[config.mk]
export PLATFORM = asap7
export DESIGN_NAME = fp_act_sweep_engine
export DESIGN_NICKNAME = d
export VERILOG_FILES = /design/src/rtl/fp_sweep_pkg.sv /design/src/rtl/sweep_tag_fifo.sv /design/src/rtl/fp_act_sweep_engine.sv
export SDC_FILE = /design/constraint.sdc
export NUM_CORES = 1
export LEC_CHECK = 0
export BUFFER_PORTS_ARGS = -buffer_cell BUFx2_ASAP7_75t_R
export CORE_UTILIZATION = 54
export CORNER = TC
export DETAILED_ROUTE_END_ITERATION = 7
export PLACE_DENSITY = 0.88
export SYNTH_ARGS = -nofsm -noshare
export SYNTH_HDL_FRONTEND = slang
export SYNTH_HIERARCHICAL = 1
export SYNTH_MINIMUM_KEEP_SIZE = 0
export SYNTH_SLANG_ARGS = --single-unit
[constraint.sdc]
# times in ps, capacitances in fF
create_clock -name clock -period 650 [get_ports clock]
set_clock_uncertainty 15 [all_clocks]
set_input_delay 130 -clock clock [delete_from_list [all_inputs] [get_ports clock]]
set_output_delay 130 -clock clock [all_outputs]
set_load 0.5 [all_outputs]
[src/rtl/fp_sweep_pkg.sv]
// fp_sweep_pkg: shared types and helpers for the fp activation sweep engine.
//   - sweep_state_e : sweep FSM state encoding (IDLE, RUN, DRAIN, DONE)
//   - tag_entry_t   : in-flight tag layout {mask, codes} at the default
//                     configuration (W=16, LANES=1); the engine declares the
//                     same layout locally at its own parameter values
//   - CRC32_POLY / CRC32_INIT : constants for the optional result signature
//   - popcount()    : set-bit count of a lane mask (up to 64 lanes)
package fp_sweep_pkg;

    typedef enum logic [1:0] {
        ST_IDLE  = 2'd0,
        ST_RUN   = 2'd1,
        ST_DRAIN = 2'd2,
        ST_DONE  = 2'd3
    } sweep_state_e;

    localparam int SWEEP_W_DEF     = 16;
    localparam int SWEEP_LANES_DEF = 1;

    typedef struct packed {
        logic [SWEEP_LANES_DEF-1:0]             mask;
        logic [SWEEP_LANES_DEF*SWEEP_W_DEF-1:0] codes;
    } tag_entry_t;

    localparam logic [31:0] CRC32_POLY = 32'h04C1_1DB7;
    localparam logic [31:0] CRC32_INIT = 32'hFFFF_FFFF;

    function automatic logic [6:0] popcount(input logic [63:0] v);
        logic [6:0] n;
        n = '0;
        for (int i = 0; i < 64; i++) begin
            n = n + {6'd0, v[i]};
        end
        return n;
    endfunction

endpackage

[src/rtl/sweep_tag_fifo.sv]
// sweep_tag_fifo: synchronous FIFO holding the tags of beats that have been
// issued to the activation unit but whose results have not yet returned.
// Ports:
//   clock, reset (sync, active-high)
//   push, wdata  : write side; accepted when not full, or when full and a pop
//                  happens in the same cycle
//   pop, rdata   : read side; rdata is the current head (show-ahead)
//   full, empty  : occupancy flags
// Same-cycle push and pop are both performed and leave occupancy unchanged.
module sweep_tag_fifo #(
    parameter int WIDTH = 17,
    parameter int DEPTH = 16
) (
    input  logic             clock,
    input  logic             reset,
    input  logic             push,
    input  logic [WIDTH-1:0] wdata,
    input  logic             pop,
    output logic [WIDTH-1:0] rdata,
    output logic             full,
    output logic             empty
);

    localparam int AW = (DEPTH > 1) ? $clog2(DEPTH) : 1;

    logic [WIDTH-1:0] mem [DEPTH];
    logic [AW-1:0]    wr_ptr;
    logic [AW-1:0]    rd_ptr;
    logic [AW:0]      count;
    logic             do_push;
    logic             do_pop;

    assign full    = (count == (AW+1)'(DEPTH));
    assign empty   = (count == '0);
    assign rdata   = mem[rd_ptr];
    assign do_pop  = pop && !empty;
    // A full FIFO still takes a write when the head leaves in the same cycle.
    assign do_push = push && (!full || do_pop);

    always_ff @(posedge clock) begin
        if (reset) begin
            wr_ptr <= '0;
            rd_ptr <= '0;
            count  <= '0;
        end else begin
            if (do_push) wr_ptr <= wr_ptr + AW'(1);
            if (do_pop)  rd_ptr <= rd_ptr + AW'(1);
            case ({do_push, do_pop})
                2'b10:   count <= count + (AW+1)'(1);
                2'b01:   count <= count - (AW+1)'(1);
                default: count <= count;
            endcase
        end
    end

    // Storage needs no reset: the pointers define which entries are live.
    always_ff @(posedge clock) begin
        if (do_push) mem[wr_ptr] <= wdata;
    end

endmodule

[src/rtl/fp_act_sweep_engine.sv]
// fp_act_sweep_engine: exhaustive-sweep driver and result collector for fp
// activation units with valid/ready interfaces.
// Issues codes cfg_first..cfg_last (inclusive, wrapping mod 2^W) across LANES
// lanes, remembers each issued beat in a tag FIFO and pairs it with the next
// returned result beat, so the unit's latency never needs to be known.
// Ports:
//   clock, reset                   : single clock, sync active-high reset
//   start, cfg_first, cfg_last     : sweep launch (honoured in IDLE/DONE)
//   dut_ivalid/iready/datain       : issue side toward the unit
//   dut_ovalid/oready/dataout      : result side from the unit
//   rec_valid/ready/mask/in/out    : (input, output) records to the sink
//   busy, done                     : RUN or DRAIN / DONE
//   err_orphan                     : sticky; a result arrived with no tag
//   retired                        : elements retired in this sweep
//   dbg_state                      : FSM state (fp_sweep_pkg encoding)
//   sig                            : CRC-32 over recorded results, present
//                                    only when FP_SWEEP_SIGNATURE_EN is defined
// Handshake rule on every interface: a transfer happens on a rising clock edge
// where valid and ready are both high; valid, once high, holds its payload
// until that transfer and never depends combinationally on its own ready.
module fp_act_sweep_engine
    import fp_sweep_pkg::*;
#(
    parameter int W            = 16,
    parameter int LANES        = 1,
    parameter int MAX_INFLIGHT = 16
) (
    input  logic               clock,
    input  logic               reset,
    input  logic               start,
    input  logic [W-1:0]       cfg_first,
    input  logic [W-1:0]       cfg_last,
    output logic [LANES-1:0]   dut_ivalid,
    input  logic               dut_iready,
    output logic [LANES*W-1:0] dut_datain,
    input  logic               dut_ovalid,
    output logic               dut_oready,
    input  logic [LANES*W-1:0] dut_dataout,
    output logic               rec_valid,
    input  logic               rec_ready,
    output logic [LANES-1:0]   rec_mask,
    output logic [LANES*W-1:0] rec_in,
    output logic [LANES*W-1:0] rec_out,
    output logic               busy,
    output logic               done,
    output logic               err_orphan,
    output logic [W:0]         retired,
`ifdef FP_SWEEP_SIGNATURE_EN
    output logic [31:0]        sig,
`endif
    output logic [1:0]         dbg_state
);

    localparam logic [1:0] S_IDLE  = ST_IDLE;
    localparam logic [1:0] S_RUN   = ST_RUN;
    localparam logic [1:0] S_DRAIN = ST_DRAIN;
    localparam logic [1:0] S_DONE  = ST_DONE;

    typedef struct packed {
        logic [LANES-1:0]   mask;
        logic [LANES*W-1:0] codes;
    } entry_t;

    logic [1:0]   state;
    logic [W-1:0] base;
    logic [W:0]   remaining;
    logic [W:0]   n_codes;
    logic [W:0]   issue_cnt;
    logic [W:0]   remaining_next;
    logic         start_ok;
    logic         xfer;
    logic         take;
    logic         pop;
    logic         orphan;
    logic         fifo_full;
    logic         fifo_empty;
    entry_t       push_entry;
    entry_t       head_entry;

    assign dbg_state = state;
    assign busy      = (state == S_RUN) || (state == S_DRAIN);
    assign done      = (state == S_DONE);
    assign start_ok  = start && ((state == S_IDLE) || (state == S_DONE));

    // N = ((last - first) mod 2^W) + 1; needs W+1 bits for the full 2^W sweep.
    assign n_codes = {1'b0, cfg_last - cfg_first} + (W+1)'(1);

    // Lanes beyond the remaining count go quiet on the final partial beat.
    // Payload is zeroed outside RUN so idle outputs read as 0.
    always_comb begin
        dut_ivalid = '0;
        dut_datain = '0;
        for (int i = 0; i < LANES; i++) begin
            dut_ivalid[i] = (state == S_RUN) && ((W+1)'(i) < remaining) && !fifo_full;
            if (state == S_RUN) dut_datain[i*W +: W] = base + W'(i);
        end
    end

    assign xfer           = (|dut_ivalid) && dut_iready;
    assign issue_cnt      = (W+1)'(popcount(64'(dut_ivalid)));
    assign remaining_next = remaining - issue_cnt;
    assign push_entry     = '{mask: dut_ivalid, codes: dut_datain};

    // A result is accepted whenever the record slot is free or draining.
    assign dut_oready = (!rec_valid || rec_ready) && busy;
    assign take       = dut_ovalid && dut_oready;
    assign pop        = take && !fifo_empty;
    assign orphan     = take && fifo_empty;

    sweep_tag_fifo #(
        .WIDTH ($bits(entry_t)),
        .DEPTH (MAX_INFLIGHT)
    ) u_tag_fifo (
        .clock (clock),
        .reset (reset),
        .push  (xfer),
        .wdata (push_entry),
        .pop   (pop),
        .rdata (head_entry),
        .full  (fifo_full),
        .empty (fifo_empty)
    );

    always_ff @(posedge clock) begin
        if (reset) begin
            state      <= S_IDLE;
            base       <= '0;
            remaining  <= '0;
            retired    <= '0;
            err_orphan <= 1'b0;
            rec_valid  <= 1'b0;
            rec_mask   <= '0;
            rec_in     <= '0;
            rec_out    <= '0;
        end else begin
            case (state)
                S_IDLE, S_DONE: begin
                    if (start) begin
                        state      <= S_RUN;
                        base       <= cfg_first;
                        remaining  <= n_codes;
                        retired    <= '0;
                        err_orphan <= 1'b0;
                    end
                end
                S_RUN: begin
                    if (xfer) begin
                        base      <= base + W'(LANES);
                        remaining <= remaining_next;
                        if (remaining_next == '0) state <= S_DRAIN;
                    end
                end
                S_DRAIN: begin
                    if (fifo_empty && !rec_valid) state <= S_DONE;
                end
                default: state <= S_IDLE;
            endcase

            if (orphan) err_orphan <= 1'b1;

            // A new record may load in the same cycle the old one leaves.
            if (pop) begin
                rec_valid <= 1'b1;
                rec_mask  <= head_entry.mask;
                rec_in    <= head_entry.codes;
                rec_out   <= dut_dataout;
                retired   <= retired + (W+1)'(popcount(64'(head_entry.mask)));
            end else if (rec_ready) begin
                rec_valid <= 1'b0;
            end
        end
    end

`ifdef FP_SWEEP_SIGNATURE_EN
    // MSB-first CRC-32 over each valid lane of a record, lane 0 first.
    function automatic logic [31:0] crc_fold(input logic [31:0]        c,
                                             input logic [LANES-1:0]   m,
                                             input logic [LANES*W-1:0] d);
        logic [31:0] r;
        logic        fb;
        r = c;
        for (int l = 0; l < LANES; l++) begin
            if (m[l]) begin
                for (int b = W - 1; b >= 0; b--) begin
                    fb = r[31] ^ d[l*W + b];
                    r  = {r[30:0], 1'b0} ^ (fb ? CRC32_POLY : 32'h0);
                end
            end
        end
        return r;
    endfunction

    always_ff @(posedge clock) begin
        if (reset) begin
            sig <= '0;
        end else if (start_ok) begin
            sig <= CRC32_INIT;
        end else if (rec_valid && rec_ready && (state != S_DONE)) begin
            sig <= crc_fold(sig, rec_mask, rec_out);
        end
    end
`else
    logic unused_start_ok;
    assign unused_start_ok = start_ok;
`endif

endmodule

==> flow_summary_export.csv, run 1 <==
group,metric,value,unit
floorplan,fp-row-count,85,
logic_synthesis,synth_top_cell_area_share,0.380,
sta,worst_pin_slew,302,ps
grt,grt_pass1_wl,9250,um
setup_path,cp-end-kind,"flip-flop",
clock_tree,cts-htree-levels,1,
placement,placed_cell_area,292,sq um
logic_synthesis,synth-xor-area-share,0.0301,
grt,grt_overflow_total,0,
logic_synthesis,yosys_warnings,33,
sta,fmax,1550,MHz
route,drt_iter0_drc,561,
route,drt_wl_total,5980,um
logic_synthesis,ys_ff_latch,376,
route,dr_wl_m4,583,um
floorplan,start_util,0.545,
route,vias_per_cell,8.01,
setup_path,worst_ep_required_time,712,ps
clock_tree,cts_buffer_depth,3,
power_and_ir_drop,peakVddDrop,2870,uV
setup_path,arrival,705,ps
floorplan,die_w,25.1,um
clock_tree,clkLatencyLatePin,94,ps
sta,rsz0062_at_grt,"true",
grt,grt_max_degree,82,
cells_and_area,drive_gt1_frac,0.287,
route,drt-wirelength-per-cell,2.37,um
logic_synthesis,synth_flop_cell,"DFFHQNx1",
min_path,hold_path.class,"reg2reg",
setup_path,criticalPathCategory,"reg2reg",
logic_synthesis,syn_area_per_cell,0.124,sq um
logic_synthesis,ys_seq_area_frac,0.380,
clock_tree,cts-root-buf,"BUFx8",
logic_synthesis,synth_fp_nets,2391,
logic_synthesis,synth_comb_area_leader,"compound AO/OA/AOI/OAI gates",
floorplan,io_pins,128,
setup_path,r2r_slack,6,ps
floorplan,fp.coreArea,529,sq um
grt,grt_usage,0.110,
floorplan,die-area,631,sq um
route,drtAntennaViolNets,0,
route,wl_m2,2010,um
sta,setup_violations,0,
power_and_ir_drop,p_per_area,7360,nW/um^2
logic_synthesis,synth_most_common_cell,"DFFHQNx1",
cells_and_area,nets,2401,
clock_tree,clkSinkCount,376,
grt,grt_pass1_vias,18500,
sta,holdWs,50.8,ps
clock_tree,cts_tree,"done",
setup_path,cp-start-kind,"flip-flop",
logic_synthesis,yosys-top-cells-area,"DFFHQNx1 (38%), AO21x1 (8.5%), NAND2x1 (6.9%)",
logic_synthesis,synth_top_area_cell,"DFFHQNx1",
cells_and_area,postLayoutCoreUtil,0.569,
clock_tree,hold_buffers,0,
logic_synthesis,synth-compound-area-share,0.251,
power_and_ir_drop,fin_total_pwr,2.22,mW
sta,fin_tns_setup,0,ps
clock_tree,cts-buffers-inserted,20,
logic_synthesis,synth_adder_area_share,0.00803,
sta,slew_viol_final,0,
floorplan,die_h,25.1,um
route,drtPass1Iterations,5,
flow_run,cap_violations,0,
route,vias,20200,
logic_synthesis,async_reset_ff_frac,0,
cells_and_area,antennaDiodeCount,0,
logic_synthesis,synth_common_cells,"DFFHQNx1 (376), AO21x1 (282), INVx1 (232)",
logic_synthesis,syn-cell-area,289,sq um
route,dr_wl_m3,3230,um
logic_synthesis,synth_cells,2334,
placement,place.gp.congestion,0.582,
cells_and_area,fin_area,301,sq um
logic_synthesis,synth_cell_types,49,
sta,maxSlewHeadroom,0.0549,
placement,dp_hpwl,3960,um
setup_path,worstPathMaxFanout,16,
placement,io_buffers,127,
route,drc,0,
clock_tree,clkTransAtPathRegs,20,ps
sta,hold_viol_final,0,
power_and_ir_drop,power_leakage,287,nW
outcome,outcome,"complete, no violations",
sta,fin_crit_sh,0.990,
logic_synthesis,yosys.area_share.simple,0.242,
sta,min_period,644,ps
cells_and_area,area_growth,4.35,%
## cell families after synthesis
family / Yosys count
flops: 376
buf+inv: 419
compound gates: 693
fa+ha+maj: 16
xor+xnor: 54
simple gates: 776
## state kept, by name, summed over array words and instances (netlist names), named ones only
signal / cells
base: 16
dbg_state: 2
err_orphan: 1
rec_in: 16
rec_mask: 1
rec_out: 16
rec_valid: 1
remaining: 17
retired: 17
u_tag_fifo/count: 5
u_tag_fifo/mem: 272
u_tag_fifo/rd_ptr: 4
u_tag_fifo/wr_ptr: 4
## worst paths after layout
check                           from                        to  cells after the start
max                        flip-flop  retired[15]$_SDFFE_PP0P_                     15
min reg2reg  retired[9]$_SDFFE_PP0P_   retired[9]$_SDFFE_PP0P_                      1
max reg2reg                flip-flop  retired[15]$_SDFFE_PP0P_                     15
min          retired[9]$_SDFFE_PP0P_   retired[9]$_SDFFE_PP0P_                      1
## metrics by stage
step                      std cells  setup WS [ps]
after detailed placement       2492           8.63
after CTS                      2524           4.50
final                          2524           6.26
after floorplan                2334           13.9
after global routing           2524          -6.22
after global placement         2492           16.2
## power breakdown
part / internal, mW / switching [mW] / leakage (nW)
logic: 0.373 / 0.391 / 192
registers: 0.856 / 0.0779 / 81.6
clock network: 0.283 / 0.235 / 13.7
total: 1.51 / 0.704 / 287
## layout by cell type (no fill, tap or decap), types with 52 or more instances in the layout
| cell | count |
|---|---|
| DFFHQNx1 | 374 |
| AO21x1 | 282 |
| INVx1 | 231 |
| NAND2x1 | 229 |
| NOR2x1 | 217 |
| OA211x2 | 165 |
| BUFx2 | 127 |
| OR3x1 | 116 |
| OA21x2 | 114 |
| AND3x1 | 74 |
| AND2x2 | 52 |
## layer usage
| metal | vias up | track usage |
|---|---|---|
| M7 | - | 0 |
| M6 | 0 | 0 |
| M5 | 2 | 0.0202 |
| M4 | 183 | 0.0195 |
| M3 | 1223 | 0.253 |
| M2 | 11000 | 0.233 |
| M1 | 7834 | - |
## critical path: stages, from the launching register on
cell	delay, ps
DFFHQNx2	91
INVx4	31
OA211x2	34
OR3x1	17
AND3x1	24
AO21x1	33
INVx1	22
OR4x1	55
OR3x1	42
OR2x2	34
OR4x1	55
OR4x1	53
OR3x1	40
AND2x2	24
OR4x1	40
INVx2	9
## area by class of cell
| type | instances | area (sq um) |
|---|---|---|
| Clock buffer | 31 | 8.69 |
| Sequential cell | 376 | 110 |
| Tap cell | 170 | 4.96 |
| Multi-Input combinational cell | 1539 | 154 |
| Fill cell | 2444 | 228 |
| Inverter | 234 | 10.3 |
| Timing Repair Buffer | 173 | 13.5 |
| Clock inverter | 1 | 0.321 |
## repair_timing
action,in CTS,in global routing
resized for setup,0,4
endpoints found under the setup margin,0,3
setup buffers,0,0
No activity file was read; power rests on OpenSTA's default activity.
==> run 2, diff against run 1 <==
Settings changed: ABC_AREA from default to 1, CELL_PAD_IN_SITES_DETAIL_PLACEMENT from default to 1, CELL_PAD_IN_SITES_GLOBAL_PLACEMENT from default to 1, CORE_UTILIZATION 54 to 45, PLACE_DENSITY 0.88 to 0.9.
==> flow_summary_export.csv, run 2 <==
group,metric,value,unit
power_and_ir_drop,peakVddDrop,3580,uV
logic_synthesis,synth_fp_nets,2805,
cells_and_area,fin_cells,3015,
grt,grt_usage,0.109,
sta,setup_violations,0,
setup_path,r2r-end,"retired[13]$_SDFFE_PP0P_",
route,vias,23600,
cells_and_area,reg.largest.list,"u_tag_fifo/mem (272), remaining (17), retired (17)",
floorplan,start_util,0.455,
grt,grt_overflow_total,0,
logic_synthesis,synth_most_common_cell,"DFFHQNx1",
placement,io_buffers,127,
logic_synthesis,syn_area_per_cell,0.122,sq um
logic_synthesis,yosys-top-cells-area,"DFFHQNx1 (33%), AO21x1 (9.5%), NOR2x1 (8.3%)",
route,drt_iter0_drc,378,
clock_tree,cts-resized-gates,0,
logic_synthesis,synth_common_cells,"DFFHQNx1 (376), AO21x1 (363), INVx1 (317), NOR2x1 (317), OA21x2 (247)",
cells_and_area,final_common_cell,"DFFHQNx1",
cells_and_area,postLayoutCoreUtil,0.473,
sta,worst_pin_slew,230,ps
outcome,outcome,"complete, no violations",
cells_and_area,nets,2805,
sta,fin_tns_setup,0,ps
logic_synthesis,ys_seq_area_frac,0.328,
setup_path,worstPathMaxFanout,86,
min_path,holdPathStages,2,
cells_and_area,antennaDiodeCount,0,
floorplan,fp-row-count,100,
power_and_ir_drop,power_leakage,337,nW
clock_tree,cts_buffer_depth,3,
min_path,hold_path.class,"in2reg",
clock_tree,cts_tree,"done",
grt,grt_max_degree,117,
grt,grt_pass1_wl,12300,um
sta,min_period,580,ps
clock_tree,cts-root-buf,"BUFx8",
route,drc,0,
sta,holdWs,45.2,ps
logic_synthesis,synth_cell_types,46,
route,drtAntennaViolNets,0,
floorplan,die-area,855,sq um
setup_path,r2r_cells,14,
min_path,whs_endpoint,"rec_out[0]$_SDFFE_PP0P_",
power_and_ir_drop,p_per_area,7120,nW/um^2
cells_and_area,largest_reg_flops,272,
cells_and_area,area_growth,4.05,%
setup_path,r2r_slack,70,ps
clock_tree,cts-buffers-inserted,22,
cells_and_area,regArea,110,sq um
logic_synthesis,async_reset_ff_frac,0,
logic_synthesis,yosys_warnings,33,
setup_path,arrival,643,ps
sta,slew_viol_final,0,
logic_synthesis,syn-cell-area,334,sq um
sta,fmax,1720,MHz
flow_run,cap_violations,0,
clock_tree,clkTransAtPathRegs,17,ps
logic_synthesis,synth_flop_cell,"DFFHQNx1",
logic_synthesis,synth_top_area_cell,"DFFHQNx1",
placement,dp.cells,2975,
placement,dp_hpwl,5430,um
placement,place.gp.congestion,0.573,
route,drtPass1Iterations,4,
route,vias_per_cell,7.83,
clock_tree,hold_buffers,0,
cells_and_area,regMostFlops,"u_tag_fifo/mem",
sta,maxSlewHeadroom,0.283,
sta,rsz0062_at_grt,"false",
logic_synthesis,synth_cells,2748,
setup_path,cp-start-kind,"flip-flop",
floorplan,fp.coreArea,735,sq um
cells_and_area,fill_cells,4826,
clock_tree,cts-htree-levels,1,
cells_and_area,multi_input_area,191,sq um
cells_and_area,final_cell_mix,"DFFHQNx1 (373), AO21x1 (363), NOR2x1 (317)",
route,drt_wl_total,7950,um
setup_path,worst_ep_required_time,713,ps
clock_tree,clkLatencyLatePin,98,ps
route,drt-wirelength-per-cell,2.64,um
setup_path,cp-end-kind,"flip-flop",
sta,hold_viol_final,0,
grt,grt_pass1_vias,23300,
cells_and_area,drive_gt1_frac,0.290,
sta,fin_crit_sh,0.893,
setup_path,criticalPathCategory,"reg2reg",
floorplan,io_pins,128,
clock_tree,cts_setup_buffers,0,
clock_tree,clkSinkCount,376,
floorplan,die_w,29.2,um
floorplan,die_h,29.2,um
min_path,hold_start,"dut_dataout[0]",
logic_synthesis,synth_top_cell_area_share,0.328,
logic_synthesis,ys_ff_latch,376,
==> run 2: final cells by class <==
class | count | area share
Tap cell | 251 | 0.0211
Clock buffer | 37 | 0.0278
Clock inverter | 3 | 0.000713
Sequential cell | 376 | 0.316
Timing Repair Buffer | 187 | 0.0427
Inverter | 331 | 0.0427
Multi-Input combinational cell | 1830 | 0.549
==> run 2: cells by family after synthesis <==
group           share of synthesized area
buf+inv                             0.100
flops                               0.328
fa+ha+maj                         0.00183
simple gates                        0.280
compound gates                      0.270
xor+xnor                           0.0202
==> run 2: per-stage QoR <==
step                total power, mW  area, sq um  setup WS (ps)
floorplan                      1.80          334            109
global placement               1.91          338           93.6
detailed placement             1.93          338           81.3
CTS                            2.47          348           75.9
global route                   2.54          348           55.0
finish                         2.47          348           69.6
==> run 2: worst max-delay path: stages, from the launching register on <==
cell and delay, ps:
DFFHQNx3 88, BUFx6f 59, AO21x1 38, AO21x1 23, OAI21x1 29, AND3x2 40, AND3x2 34, NAND2x1 17
NOR2x1 22, AND3x2 38, AND4x2 45, NAND2x1 19, OR3x1 39, AOI21x1 16, OA21x2 26
==> run 2: worst max path at each step <==
stage                                   start                  endpoint  slack [ps]  cells past startpoint
global placement                    flip-flop  retired[13]$_SDFFE_PP0P_          94                     14
detailed placement                  flip-flop  retired[13]$_SDFFE_PP0P_          81                     14
global route                        flip-flop  retired[13]$_SDFFE_PP0P_          55                     14
finish                              flip-flop  retired[13]$_SDFFE_PP0P_          70                     14
floorplan                           flip-flop  retired[13]$_SDFFE_PP0P_         109                     18
CTS                 dbg_state[1]$_SDFFE_PP0P_            dut_datain[15]          76                      6
==> run 2: where the power goes <==
group	internal, mW	total (mW)	switching, mW
logic	0.392	0.976	0.584
registers	0.862	0.934	0.0713
clock network	0.312	0.564	0.252
==> run 2: metal layers <==
layer,vias to the layer above,wire (um),GRT usage
M1,9012,-,-
M2,13200,2820,0.244
M3,1226,4260,0.246
M4,152,711,0.0183
M5,0,160,0.0157
M6,0,0,0
M7,-,0,0
